**src/rtl/keypad_pkg.sv**
```systemverilog
// Shared types and helpers for the 4x4 keypad scanner.
package keypad_pkg;

    localparam int NUM_ROWS = 4;
    localparam int NUM_COLS = 4;

    typedef enum logic [1:0] {SCAN, DEBOUNCE, PRESSED} state_t;

    // True when exactly one active-low column line is asserted.
    function automatic logic one_low(input logic [NUM_COLS-1:0] col);
        logic [2:0] n;
        n = '0;
        for (int i = 0; i < NUM_COLS; i++) begin
            n = n + {2'b00, ~col[i]};
        end
        return (n == 3'd1);
    endfunction

    // Position of the low bit; only meaningful when one_low() holds.
    function automatic logic [1:0] low_pos(input logic [NUM_COLS-1:0] col);
        logic [1:0] p;
        p = '0;
        for (int i = 0; i < NUM_COLS; i++) begin
            if (!col[i]) p = 2'(i);
        end
        return p;
    endfunction

    function automatic logic [3:0] key_index(input logic [1:0] row_idx,
                                             input logic [1:0] col_idx);
        return {row_idx, col_idx};
    endfunction

endpackage

```
**src/rtl/key_sync2.sv**
```systemverilog
// Two-flop synchroniser for asynchronous active-low inputs; resets to idle (all ones).
module key_sync2 #(
    parameter int WIDTH = 4
) (
    input  logic             clk,
    input  logic             rst_n,
    input  logic [WIDTH-1:0] d,
    output logic [WIDTH-1:0] q
);

    logic [WIDTH-1:0] sync_p0;
    logic [WIDTH-1:0] sync_p1;

    always_ff @(posedge clk or negedge rst_n) begin
        if (!rst_n) begin
            sync_p0 <= '1;
            sync_p1 <= '1;
        end else begin
            sync_p0 <= d;
            sync_p1 <= sync_p0;
        end
    end

    assign q = sync_p1;

endmodule

```
**src/rtl/keypad_scanner.sv**
```systemverilog
// 4x4 matrix keypad scanner with debounce, one-hot key output and valid/held flags.
// Optional build macro KEYPAD_CLEAR_ON_RELEASE_EN clears onehot on an accepted release.
module keypad_scanner
    import keypad_pkg::*;
#(
    parameter int CLK_DIV        = 1000,
    parameter int DEBOUNCE_TICKS = 10
) (
    input  logic                            clk,
    input  logic                            rst_n,
    output logic [NUM_ROWS-1:0]             row,
    input  logic [NUM_COLS-1:0]             col,
    output logic [NUM_ROWS*NUM_COLS-1:0]    onehot,
    output logic                            key_valid,
    output logic                            key_held
);

    localparam int PW = (CLK_DIV > 1) ? $clog2(CLK_DIV) : 1;
    localparam int CW = $clog2(DEBOUNCE_TICKS + 1);

    logic [NUM_COLS-1:0] col_s;

    key_sync2 #(.WIDTH(NUM_COLS)) u_sync (
        .clk   (clk),
        .rst_n (rst_n),
        .d     (col),
        .q     (col_s)
    );

    logic [PW-1:0] pre_cnt;
    logic          tick;

    assign tick = (pre_cnt == PW'(CLK_DIV - 1));

    always_ff @(posedge clk or negedge rst_n) begin
        if (!rst_n) begin
            pre_cnt <= '0;
        end else if (tick) begin
            pre_cnt <= '0;
        end else begin
            pre_cnt <= pre_cnt + 1'b1;
        end
    end

    state_t                          state, state_nxt;
    logic [NUM_ROWS-1:0]             row_q, row_nxt;
    logic [1:0]                      row_idx, row_idx_nxt;
    logic [NUM_COLS-1:0]             cap_pat, cap_pat_nxt;
    logic [1:0]                      cap_col, cap_col_nxt;
    logic [CW-1:0]                   deb_cnt, cnt_nxt;
    logic [NUM_ROWS*NUM_COLS-1:0]    onehot_q, onehot_nxt;
    logic                            valid_q, valid_nxt;
    logic                            held_q, held_nxt;

    always_ff @(posedge clk or negedge rst_n) begin
        if (!rst_n) begin
            state    <= SCAN;
            row_q    <= 4'b1110;
            row_idx  <= '0;
            cap_pat  <= '1;
            cap_col  <= '0;
            deb_cnt  <= '0;
            onehot_q <= '0;
            valid_q  <= 1'b0;
            held_q   <= 1'b0;
        end else begin
            state    <= state_nxt;
            row_q    <= row_nxt;
            row_idx  <= row_idx_nxt;
            cap_pat  <= cap_pat_nxt;
            cap_col  <= cap_col_nxt;
            deb_cnt  <= cnt_nxt;
            onehot_q <= onehot_nxt;
            valid_q  <= valid_nxt;
            held_q   <= held_nxt;
        end
    end

    // col_s seen at a tick belongs to the row driven since the previous tick.
    always_comb begin
        logic [CW-1:0] cnt_inc;
        state_nxt   = state;
        row_nxt     = row_q;
        row_idx_nxt = row_idx;
        cap_pat_nxt = cap_pat;
        cap_col_nxt = cap_col;
        cnt_nxt     = deb_cnt;
        onehot_nxt  = onehot_q;
        valid_nxt   = 1'b0;
        held_nxt    = held_q;
        cnt_inc     = deb_cnt + 1'b1;

        if (tick) begin
            case (state)
                SCAN: begin
                    if (one_low(col_s)) begin
                        cap_pat_nxt = col_s;
                        cap_col_nxt = low_pos(col_s);
                        cnt_nxt     = '0;
                        state_nxt   = DEBOUNCE;
                    end else begin
                        row_nxt     = {row_q[NUM_ROWS-2:0], row_q[NUM_ROWS-1]};
                        row_idx_nxt = row_idx + 2'd1;
                    end
                end
                DEBOUNCE: begin
                    if (col_s == cap_pat) begin
                        if (cnt_inc == CW'(DEBOUNCE_TICKS)) begin
                            onehot_nxt = (NUM_ROWS*NUM_COLS)'(1) << key_index(row_idx, cap_col);
                            valid_nxt  = 1'b1;
                            held_nxt   = 1'b1;
                            cnt_nxt    = '0;
                            state_nxt  = PRESSED;
                        end else begin
                            cnt_nxt = cnt_inc;
                        end
                    end else begin
                        cnt_nxt   = '0;
                        state_nxt = SCAN;
                    end
                end
                PRESSED: begin
                    // Only an all-high pattern counts toward release; extra keys do not.
                    if (col_s == '1) begin
                        if (cnt_inc == CW'(DEBOUNCE_TICKS)) begin
                            held_nxt  = 1'b0;
                            cnt_nxt   = '0;
                            state_nxt = SCAN;
`ifdef KEYPAD_CLEAR_ON_RELEASE_EN
                            onehot_nxt = '0;
`endif
                        end else begin
                            cnt_nxt = cnt_inc;
                        end
                    end else begin
                        cnt_nxt = '0;
                    end
                end
                default: begin
                    cnt_nxt   = '0;
                    state_nxt = SCAN;
                end
            endcase
        end
    end

    assign row       = row_q;
    assign onehot    = onehot_q;
    assign key_valid = valid_q;
    assign key_held  = held_q;

endmodule

```
**config.mk**
```make
export PLATFORM = ihp-sg13g2
export DESIGN_NAME = keypad_scanner
export DESIGN_NICKNAME = d
export VERILOG_FILES = /design/src/rtl/keypad_pkg.sv /design/src/rtl/key_sync2.sv /design/src/rtl/keypad_scanner.sv
export SDC_FILE = /design/constraint.sdc
export NUM_CORES = 1
export LEC_CHECK = 0
export BUFFER_PORTS_ARGS = -buffer_cell sg13g2_buf_2
export CAP_MARGIN = 5
export CELL_PAD_IN_SITES_DETAIL_PLACEMENT = 0
export CELL_PAD_IN_SITES_GLOBAL_PLACEMENT = 1
export CORE_ASPECT_RATIO = 0.75
export CORE_MARGIN = 24
export CORE_UTILIZATION = 51
export DETAILED_ROUTE_END_ITERATION = 16
export HOLD_SLACK_MARGIN = 0.15
export PLACE_DENSITY = 0.95
export SLEW_MARGIN = 15
export SYNTH_ARGS = -nofsm -noshare
export SYNTH_HDL_FRONTEND = slang
export SYNTH_SLANG_ARGS = --single-unit
export TNS_END_PERCENT = 20
```
**constraint.sdc**
```tcl
create_clock -name clk -period 3.6 [get_ports clk]
set_clock_uncertainty 0.05 [all_clocks]
set_input_delay 0.54 -clock clk [delete_from_list [all_inputs] [get_ports clk]]
set_output_delay 0.54 -clock clk [all_outputs]
set_load 0.01 [all_outputs]
```
Word-level counts from Yosys, hierarchy flattened

Index checks and enable logic that the tools add are counted.
W data, S select, Z words.

Equal/unequal tests: 13
Shift-type cells: 1
$add $sub $neg: 6
Muxes and demuxes: 24
Reductions and logical operators: 8
Bitwise operators: 5

Operator list:

| operator                | number |
|---|---|
| $mux W4                 | 4 |
| $shl A1 B4 Y16 const A  | 1 |
| $mux W2                 | 7 |
| $pmux W4 S3             | 1 |
| $add A10 B1 Y10 const B | 1 |
| $eq A10 B10 Y1 const B  | 1 |
| $mux W10                | 1 |
| $ne A2 B2 Y1 const B    | 5 |
| $mux W1                 | 9 |
| $eq A4 B4 Y1 const B    | 2 |
| $pmux W2 S3             | 1 |
| $reduce_and A3 Y1       | 2 |
| $reduce_and A6 Y1       | 1 |
| $not A1 Y1              | 5 |
| $reduce_and A5 Y1       | 1 |
| $add A4 B1 Y4 const B   | 1 |
| $eq A4 B4 Y1            | 1 |
| $reduce_and A4 Y1       | 1 |
| $add A2 B1 Y3           | 1 |
| $add A3 B1 Y3           | 1 |
| $eq A3 B1 Y1 const B    | 1 |
| $ne A3 B3 Y1 const B    | 1 |
| $add A1 B1 Y2           | 1 |
| $add A2 B1 Y2 const B   | 1 |
| other kinds (6)         | 6 |

Bits of input ports: 6
Register bits after elaboration: 54
Output and inout bits: 22
Logic and storage cells: 69

Depth between registers and ports, before layout

Gate-level depths: netlist of the first run.

Depth in word-level cells: 7
Gate-level depth with buffers: 8
Gate-level depth less buffers: 5

By module

From an unflattened synthesis of the first run, not the netlist that was laid out.

Cell total of the unflattened synthesis: 232
Area, all modules: 4463.3 µm²

Modules (own cells, without submodules):

| module         | times used | cells each | sequential area each (µm²) | area an instance (µm²) |
|---|---|---|---|---|
| keypad_scanner | 1          | 216        | 2253.5                     | 4013.4 |
| key_sync2      | 1          | 16         | 391.9                      | 450.0 |

Worst setup path after synthesis of the first run

OpenSTA, ideal clock, no wires.

Kind: reg-to-reg
From: reg pre_cnt[0]
To: reg row_q[0] (netlist: row[0])
Stages on the path, launching flop included: 8
Path slack: 2374 ps
Arrival time: 1054 ps
Data required time: 3428 ps
Period minus slack after synthesis: 1226 ps
Buffers on the path: 2
Setup time: 122 ps
Cells stage by stage: dfrbpq_1 > and3_1 > buf_8 > nand4_1 > buf_4 > nor2_2 > nor2b_2 > mux2_1

Longest elaborated chain between the ends: 2

RTL lines:

| element                     | line                 | RTL |
|---|---|---|
| start, declared             | keypad_scanner.sv:30 | `logic [PW-1:0] pre_cnt;` |
| start signal, assigned      | keypad_scanner.sv:41 | `pre_cnt <= pre_cnt + 1'b1;` |
| $eq A10 B10 Y1              | keypad_scanner.sv:33 | `assign tick = (pre_cnt == PW'(CLK_DIV - 1));` |
| $reduce_and A3 Y1 (no line) | -                    |  |
| end signal, assigned        | keypad_scanner.sv:68 | `row_q <= row_nxt;` |
| end, declared               | keypad_scanner.sv:46 | `logic [NUM_ROWS-1:0] row_q, row_nxt;` |

No other way between the ends.
A chain may end at the register's enable or synchronous reset.

Worst setup path in the final report of the first run

From: reg pre_cnt[0]
To: reg onehot_q[3] (netlist: onehot[3])

Longest elaborated chain between the ends: 2

RTL lines:

| element                     | line                 | RTL |
|---|---|---|
| $eq A10 B10 Y1              | keypad_scanner.sv:33 |  |
| $reduce_and A4 Y1 (no line) | -                    |  |
| end signal, assigned        | keypad_scanner.sv:73 | `onehot_q <= onehot_nxt;` |
| end, declared               | keypad_scanner.sv:51 | `logic [NUM_ROWS*NUM_COLS-1:0] onehot_q, onehot_nxt;` |

No other way between the ends.

==> results of run 1 <==
metal layers:
metal   share of wire, %  global-route usage (%)  vias up
Metal4              0.48                       0        0
Metal3                47                    7.96       12
Metal2                53                    10.9      762
Metal5                 0                       0        -
Metal1                 -                       -      947
layout by cell type (no fill, tap or decap), types with 2 or more instances in the layout:
master,synthesis,layout
nand4_1,5,5
inv_1,13,15
nand3_1,14,14
nand2_1,33,33
a21o_1,2,2
and3_1,2,2
nand2b_1,3,3
or2_1,2,2
buf_4,4,9
xnor2_1,10,10
nor2_1,13,13
dlygate4sd3_1,0,2
nor3_1,5,5
nor4_1,2,2
nor2b_1,6,6
buf_1,1,17
nand3b_1,2,2
xor2_1,7,7
a21oi_1,2,2
nor2_2,2,2
and4_1,3,3
a221oi_1,2,2
buf_2,1,27
dfrbpq_1,54,54
mux2_1,10,10
o21ai_1,31,31
cells by family after synthesis:
family          count (synthesis)
simple gates                   99
flops                          54
compound gates                 37
buf+inv                        24
xor+xnor                       17
mux                            10
registers in the layout, indices dropped and copies added, names as in the netlist:
signal and cells:
u_sync.sync_p0 4, row_idx 2, cap_col 2, key_valid 1, state 2, pre_cnt 10, deb_cnt 4, cap_pat 4
key_held 1, onehot 16, row 4, u_sync.q 4
final cells by class:
cell class	count	area, um2	share of cell area, %
inverter	13	70.8	1.44
clock inverter	2	10.9	0.221
timing repair buffer	46	401	8.15
sequential	54	2650	53.8
multi-input combinational	163	1660	33.8
clock buffer	9	131	2.65
worst paths after layout:
check | start | to | slack, ps | depth (start not counted)
max | pre_cnt[0]$_DFF_PN0_ | onehot[3]$_DFFE_PN0P_ | 1620 | 8
min | u_sync.sync_p0[3]$_DFF_PN1_ | u_sync.q[3]$_DFF_PN1_ | 150 | 0
max reg2reg | pre_cnt[0]$_DFF_PN0_ | onehot[3]$_DFFE_PN0P_ | 1620 | 8
min reg2reg | u_sync.sync_p0[3]$_DFF_PN1_ | u_sync.q[3]$_DFF_PN1_ | 150 | 0
max in group asynchronous | rst_n | onehot[0]$_DFFE_PN0P_ | 2500 | 3
min in group asynchronous | rst_n | onehot[4]$_DFFE_PN0P_ | 450 | 1
stage by stage:
step                      instances  hold WS (ps)  worst slack, ps  utilization, %  power, mW
after floorplan                 241           134             2370               -      0.831
after global placement          274           134             1740            54.9      0.839
after detailed placement        274           134             1660            54.9      0.840
after CTS                       287           151             1630            56.9       1.05
after global routing            287           155             1430            56.9       1.07
final                           287           150             1620            56.9       1.04
timing repair:
item | in CTS | in global routing
endpoints found under the setup margin | 0 | 0
hold buffers | 2 | 0
endpoints found under the hold margin | 2 | 0
power breakdown:
part	switching (mW)	total [mW]	internal [mW]
sequential	0.00168	0.807	0.805
clock	0.119	0.213	0.0937
combinational	0.0155	0.0237	0.00816
total	0.137	1.04	0.907
==> impl_metrics.py, run 1 <==
metrics = {
    "logic_synthesis": {
        "synth_top_area_cell": "dfrbpq_1",
        "avgSynthCellArea_um2": 19.0,
        "synth_nets": 247,
        "synth-simple-area-share_pct": 19.3,
        "ys_seq_area_share_pct": 57.9,
        "synthTopCellsByCount": "dfrbpq_1 (54), nand2_1 (33), o21ai_1 (31), nand3_1 (14)",
        "synthFlopType": "dfrbpq_1",
        "synth_most_common_cell": "dfrbpq_1",
        "yosys.cell_types.count": 33,
        "synthTopCellsByArea": "dfrbpq_1 (58%), o21ai_1 (6.2%), nand2_1 (5.2%), mux2_1 (4.0%), xnor2_1 (3.2%)",
        "syn_area_mm2": 0.00457,
        "synth-compound-area-share_pct": 7.74,
        "ys_ff_latch": 54,
        "yosys-mux-area-fraction_pct": 3.97,
        "synth_comb_area_leader": "simple AND/OR/NAND/NOR gates",
        "synth_top_area_share_pct": 57.9,
        "synth_xor_xnor_area_share_pct": 5.40,
        "synth_cells": 241,
        "yosys_warnings": 1,
    },
    "finish": {
        "design_area_mm2": 0.00492,
        "diodes": 0,
        "synthToLayoutAreaGrowth_pct": 7.66,
        "fill_cells": 455,
        "nNetsFinal": 293,
        "drive_gt1_share_pct": 15.0,
    },
    "drt": {
        "wl_metal3_um": 3090,
        "vias": 1721,
        "wl_per_cell_um": 23.0,
        "postRouteWirelength_um": 6600,
        "wl_metal4_um": 32,
        "drcViolationCount": 0,
        "wirelength_metal2_um": 3470,
        "drtIter0Drc": 68,
        "viasPerCell": 6.00,
        "firstDrtPassIters": 4,
        "ant_nets": 0,
    },
    "critical_path": {
        "start_kind": "register",
        "required_ps": 3650,
        "crit_buf_inv": 4,
        "cp.arrival_ps": 2030,
        "crit_type": "register to register",
        "crit_top_cell": "buf_1",
        "cp_top_family": "simple AND/OR/NAND/NOR gates",
        "worstPathCellList": "and3_1 > nand4_1 > or4_1 > buf_1 > buf_1 > buf_1 > buf_1 > o21ai_1",
        "endpoint_kind": "register",
        "crit_path_max_incr_delay_ps": 350,
        "cp_max_fo": 8,
        "cpMaxStageDelayCell": "nand4_1",
    },
    "floorplan": {
        "core_area_mm2": 0.00865,
        "tapCellCount": 0,
        "boundaryPins": 28,
        "start_util_pct": 52.8,
        "die_h_um": 130,
        "die_w_um": 157,
        "dieArea_mm2": 0.0204,
        "rows": 21,
    },
    "sta": {
        "drv_fanout": 0,
        "min_period_ps": 1980,
        "slew_headroom_pct": 83.8,
        "setup_viol": 0,
        "finalSetupTns_ps": 0,
        "worst_slew_pin_slew_ps": 406,
        "slew_viol_final": 0,
        "final_hold_viol_count": 0,
        "period_share_pct": 54.9,
        "fmax_ghz": 0.506,
        "rsz0062_at_grt": "no",
    },
    "placement": {
        "globalplace.congestion": 0.478,
        "portBuffers": 27,
        "dpl.hpwl_um": 5020,
        "place_area_mm2": 0.00475,
    },
    "clocking": {
        "cts_buffers": 9,
        "cts_tree": "built",
        "cts_setup_buffers": 0,
        "clock_sinks": 54,
        "clock_latency_ps": 240,
        "root_buffer": "buf_4",
        "cts_resized": 0,
        "clk_pin_slew_ps": 50,
        "clockBufferDepth": 2,
        "h-tree-depth": 3,
    },
    "flow_run": {
        "maxCapViolCount": 0,
    },
    "global_routing": {
        "grt_pass1_vias": 1848,
        "grt_overflow_total": 0,
        "grt_max_degree": 9,
        "antenna_found_initial": 0,
        "track_usage_pct": 4.65,
        "grt_pass1_wl_um": 10900,
    },
    "pwr": {
        "p_leak_nw": 258,
        "max-vdd-ir-drop_mv": 2.21,
        "p_per_area_mw_per_mm2": 212,
    },
    "status": {
        "status": "finished, final reports clean",
    },
    "min_path": {
        "holdCritPathClass": "register to register",
    },
}
Note: power is estimated with default switching activity, not from simulation.
==> run 2, diff against run 1 <==
--- a/config.mk
+++ b/config.mk
@@ -11,10 +11,10 @@
 export CELL_PAD_IN_SITES_GLOBAL_PLACEMENT = 1
 export CORE_ASPECT_RATIO = 0.75
 export CORE_MARGIN = 24
-export CORE_UTILIZATION = 51
+export CORE_UTILIZATION = 43
 export DETAILED_ROUTE_END_ITERATION = 16
 export HOLD_SLACK_MARGIN = 0.15
-export PLACE_DENSITY = 0.95
+export PLACE_DENSITY = 0.88
 export SLEW_MARGIN = 15
 export SYNTH_ARGS = -nofsm -noshare
 export SYNTH_HDL_FRONTEND = slang
==> constraint.sdc (replaced) <==
create_clock -name clk -period 1.59 [get_ports clk]
set_clock_uncertainty 0.05 [all_clocks]
set_input_delay 0.2385 -clock clk [delete_from_list [all_inputs] [get_ports clk]]
set_output_delay 0.2385 -clock clk [all_outputs]
set_load 0.01 [all_outputs]
==> impl_metrics.py, run 2 (synthesis results as in run 1) <==
metrics = {
    "status": {
        "status": "finished, final reports clean",
    },
    "floorplan": {
        "die_w_um": 167,
        "boundaryPins": 28,
        "tapCellCount": 0,
        "rows": 22,
        "die_h_um": 137,
        "dieArea_mm2": 0.0229,
        "start_util_pct": 46.2,
        "core_area_mm2": 0.00990,
    },
    "placement": {
        "pre_cts_slack_ps": 199,
        "globalplace.congestion": 0.485,
        "dpl.hpwl_um": 5240,
        "portBuffers": 27,
        "place_area_mm2": 0.00478,
    },
    "sta": {
        "slew_headroom_pct": 88.3,
        "period_share_pct": 87.2,
        "rsz0062_at_grt": "no",
        "finalSetupTns_ps": 0,
        "final_hold_viol_count": 0,
        "setup_viol": 0,
        "min_period_ps": 1390,
        "slew_viol_final": 0,
        "worst_slew_pin_slew_ps": 294,
        "fmax_ghz": 0.721,
        "hold_slack_ps": 150,
        "drv_fanout": 0,
        "final.setup.worst_slack_ps": 203,
    },
    "pwr": {
        "power.share.sequential_pct": 77.3,
        "max-vdd-ir-drop_mv": 6.64,
        "p_per_area_mw_per_mm2": 471,
        "comb_power_share_pct": 2.5,
        "p_leak_nw": 331,
        "internal_power_mw": 2.06,
        "power_mw": 2.37,
        "p_sw_share_pct": 12.9,
        "p_sw_mw": 0.305,
        "clkPwrFrac_pct": 20.2,
    },
    "drt": {
        "firstDrtPassIters": 4,
        "viasPerCell": 5.85,
        "postRouteWirelength_um": 6620,
        "wl_per_cell_um": 22.4,
        "vias": 1725,
        "drcViolationCount": 0,
        "drtIter0Drc": 40,
        "ant_nets": 0,
    },
    "finish": {
        "fill_cells": 549,
        "design_area_mm2": 0.00502,
        "nNetsFinal": 301,
        "largest_reg_flops": 16,
        "diodes": 0,
        "final_cell_mix": "dfrbpq_1 (54), nand2_1 (33), o21ai_1 (31)",
        "synthToLayoutAreaGrowth_pct": 9.77,
        "drive_gt1_share_pct": 14.9,
        "final_common_cell": "dfrbpq_1",
    },
    "clocking": {
        "clock_latency_ps": 240,
        "clk_pin_slew_ps": 50,
        "h-tree-depth": 3,
        "root_buffer": "buf_4",
        "cts_buffers": 9,
        "clockBufferDepth": 2,
        "clock_sinks": 54,
        "cts_setup_buffers": 0,
        "cts_tree": "built",
    },
    "min_path": {
        "holdCritPathClass": "register to register",
    },
    "critical_path": {
        "cp.arrival_ps": 1460,
        "start_kind": "register",
        "required_ps": 1660,
        "crit_type": "register to register",
        "endpoint_kind": "register",
        "cp_max_fo": 7,
    },
    "global_routing": {
        "grt_pass1_vias": 1878,
        "grt_max_degree": 9,
        "grt_overflow_total": 0,
        "antenna_found_initial": 0,
        "grt_pass1_wl_um": 10900,
        "track_usage_pct": 4.11,
    },
    "flow_run": {
        "maxCapViolCount": 0,
    },
}
-- run 2: metrics by stage --
| stage | std cells | util [%] |
|---|---|---|
| floorplan | 241 | - |
| global placement | 278 | 48.3 |
| detailed placement | 278 | 48.3 |
| CTS | 295 | 50.7 |
| global route | 295 | 50.7 |
| finish | 295 | 50.7 |
-- run 2: critical path, stage by stage (launching register included) --
cell      delay [ps]
dfrbpq_1         210
and3_1           200
nand4_1          150
buf_1            160
nor2_2            90
nor2b_2          210
mux2_1           200
-- run 2: final cells by class --
cell class | instances | area [um2] | share of cell area, %
timing repair buffer | 54 | 497 | 9.91
clock buffer | 9 | 131 | 2.60
sequential | 54 | 2650 | 52.7
inverter | 13 | 70.8 | 1.41
clock inverter | 2 | 10.9 | 0.217
multi-input combinational | 163 | 1660 | 33.1
-- run 2: path summary, 6_finish.rpt --
kind                                     endpoint  slack, ps  cells past startpoint                   startpoint
min reg2reg                 u_sync.q[3]$_DFF_PN1_        150                      0  u_sync.sync_p0[3]$_DFF_PN1_
max in group asynchronous     key_valid$_DFF_PN0_        550                      4                        rst_n
min in group asynchronous  row_idx[0]$_DFFE_PN0P_        500                      2                        rst_n
max                            row[2]$_DFFE_PN1P_        200                      6         pre_cnt[0]$_DFF_PN0_
min                         u_sync.q[3]$_DFF_PN1_        150                      0  u_sync.sync_p0[3]$_DFF_PN1_
max reg2reg                    row[2]$_DFFE_PN1P_        200                      6         pre_cnt[0]$_DFF_PN0_
-- run 2: layer usage --
| metal | wire length [um] | track usage (%) |
|---|---|---|
| Metal5 | 0 | 0 |
| Metal4 | 34 | 0 |
| Metal3 | 3240 | 7.49 |
| Metal2 | 3340 | 9.08 |
-- run 2: power groups by stage --
stage | registers (mW) | logic [mW] | clock network (mW)
6_report | 1.83 | 0.0597 | 0.478
5_1_grt | 1.83 | 0.0663 | 0.540
4_1_cts | 1.83 | 0.0602 | 0.492
3_5_place_dp | 1.85 | 0.0513 | 0
3_3_place_gp | 1.85 | 0.0505 | 0
2_1_floorplan | 1.85 | 0.0321 | 0
-- run 2: what timing repair did --
action	in CTS	in global routing
gates resized for setup	0	0
hold buffers	6	0
endpoints found under the hold margin	6	0
==> run 3, diff against run 2 <==
--- a/config.mk
+++ b/config.mk
@@ -5,6 +5,7 @@
 export SDC_FILE = /design/constraint.sdc
 export NUM_CORES = 1
 export LEC_CHECK = 0
+export ABC_CLOCK_PERIOD_IN_PS = 1590
 export BUFFER_PORTS_ARGS = -buffer_cell sg13g2_buf_2
 export CAP_MARGIN = 5
 export CELL_PAD_IN_SITES_DETAIL_PLACEMENT = 0
==> constraint.sdc (replaced) <==
create_clock -name clk -period 1.59 [get_ports clk]
set_clock_uncertainty 0.05 [all_clocks]
set_input_delay 0.0795 -clock clk [delete_from_list [all_inputs] [get_ports clk]]
set_output_delay 0.0795 -clock clk [all_outputs]
set_load 0.01 [all_outputs]
==> impl_metrics.py, run 3 (synthesis results as in run 1) <==
metrics = {
    "status": {
        "status": "finished, final reports clean",
    },
    "clocking": {
        "root_buffer": "buf_4",
        "clock_sinks": 54,
        "cts_buffers": 9,
        "h-tree-depth": 3,
        "cts_tree": "built",
        "clk_pin_slew_ps": 50,
        "clockBufferDepth": 2,
        "cts_setup_buffers": 0,
        "clock_latency_ps": 230,
    },
    "sta": {
        "final.setup.worst_slack_ps": 202,
        "rsz0062_at_grt": "no",
        "setup_viol": 0,
        "min_period_ps": 1390,
        "final_hold_viol_count": 0,
        "drv_fanout": 0,
        "worst_slew_pin_slew_ps": 316,
        "period_share_pct": 87.3,
        "slew_headroom_pct": 87.4,
        "fmax_ghz": 0.720,
        "hold_slack_ps": 152,
        "slew_viol_final": 0,
        "finalSetupTns_ps": 0,
    },
    "finish": {
        "drive_gt1_share_pct": 14.8,
        "utilization_pct": 51.1,
        "synthToLayoutAreaGrowth_pct": 10.6,
        "nNetsFinal": 304,
        "largest_reg_flops": 16,
        "final_common_cell": "dfrbpq_1",
        "diodes": 0,
        "final_cell_mix": "dfrbpq_1 (54), nand2_1 (33), o21ai_1 (31)",
    },
    "drt": {
        "postRouteWirelength_um": 6610,
        "ant_nets": 0,
        "drtIter0Drc": 66,
        "drcViolationCount": 0,
        "viasPerCell": 5.76,
        "wl_per_cell_um": 22.2,
        "firstDrtPassIters": 4,
        "vias": 1716,
    },
    "min_path": {
        "holdCritPathClass": "register to register",
        "min-delay-start": "u_sync.sync_p0[1]$_DFF_PN1_",
        "holdPathStages": 0,
        "holdPathEnd": "u_sync.q[1]$_DFF_PN1_",
    },
    "floorplan": {
        "core_area_mm2": 0.00990,
        "dieArea_mm2": 0.0229,
        "die_h_um": 137,
        "rows": 22,
        "tapCellCount": 0,
        "boundaryPins": 28,
        "start_util_pct": 46.2,
        "die_w_um": 167,
    },
    "pwr": {
        "max-vdd-ir-drop_mv": 4.00,
        "p_per_area_mw_per_mm2": 469,
        "p_leak_nw": 329,
    },
    "critical_path": {
        "timing.rr.end": "row[3]$_DFFE_PN1P_",
        "regToRegSetupSlack_ps": 200,
        "cp_max_fo": 7,
        "reg2regPathDepth": 6,
        "cp.arrival_ps": 1450,
        "crit_type": "register to register",
        "endpoint_kind": "register",
        "r2r_start": "pre_cnt[0]$_DFF_PN0_",
        "start_kind": "register",
        "required_ps": 1660,
    },
    "placement": {
        "dpl.hpwl_um": 5040,
        "portBuffers": 27,
        "pre_cts_slack_ps": 211,
        "globalplace.congestion": 0.488,
    },
    "flow_run": {
        "maxCapViolCount": 0,
    },
    "global_routing": {
        "track_usage_pct": 4.17,
        "antenna_found_initial": 0,
        "grt_pass1_wl_um": 11200,
        "grt_pass1_vias": 1892,
        "grt_overflow_total": 0,
        "grt_max_degree": 9,
    },
}
run 3: report_power, final:
part           switching [mW]  internal, mW  total [mW]
Combinational          0.0348        0.0283      0.0631
Sequential            0.00496          1.82        1.83
Clock                   0.266         0.212       0.479
run 3: worst max-delay path, stage by stage (launching register included):
cell	delay, ps
dfrbpq_1	210
and3_1	200
nand4_1	150
buf_1	160
nor2_2	90
nor2b_2	210
mux2_1	200
run 3: worst max-delay path by stage:
stage                                 end             startpoint
finish                 row[3]$_DFFE_PN1P_   pre_cnt[0]$_DFF_PN0_
global route        onehot[7]$_DFFE_PN0P_  u_sync.q[0]$_DFF_PN1_
CTS                 onehot[7]$_DFFE_PN0P_  u_sync.q[0]$_DFF_PN1_
detailed placement     row[3]$_DFFE_PN1P_   pre_cnt[0]$_DFF_PN0_
global placement       row[1]$_DFFE_PN1P_   pre_cnt[0]$_DFF_PN0_
floorplan              row[0]$_DFFE_PN0P_   pre_cnt[0]$_DFF_PN0_
run 3: layout make-up:
class                      count  area [um2]
fill                         553        4840
sequential                    54        2650
multi-input combinational    163        1660
timing repair buffer          57         537
clock buffer                   9         131
inverter                      13        70.8
clock inverter                 2        10.9
run 3: metrics by stage:
| step | std cells | total power [mW] | instance area (um2) |
|---|---|---|---|
| CTS | 298 | 2.38 | 5060 |
| global placement | 279 | 1.90 | 4780 |
| finish | 298 | 2.37 | 5060 |
| floorplan | 241 | 1.88 | 4570 |
| global route | 298 | 2.44 | 5060 |
| detailed placement | 279 | 1.90 | 4780 |
run 3: repair_timing:
action                                 in CTS  in global routing
endpoints found under the hold margin      13                  0
setup endpoints to repair                   0                  0
gates resized for setup                     0                  0
hold buffers                                8                  0
run 3: per-layer routing:
layer	up-vias	global-route usage, %	wire length, um
Metal5	-	0	0
Metal4	0	0	34
Metal3	10	7.55	3250
Metal2	734	9.29	3320
Metal1	972	-	-
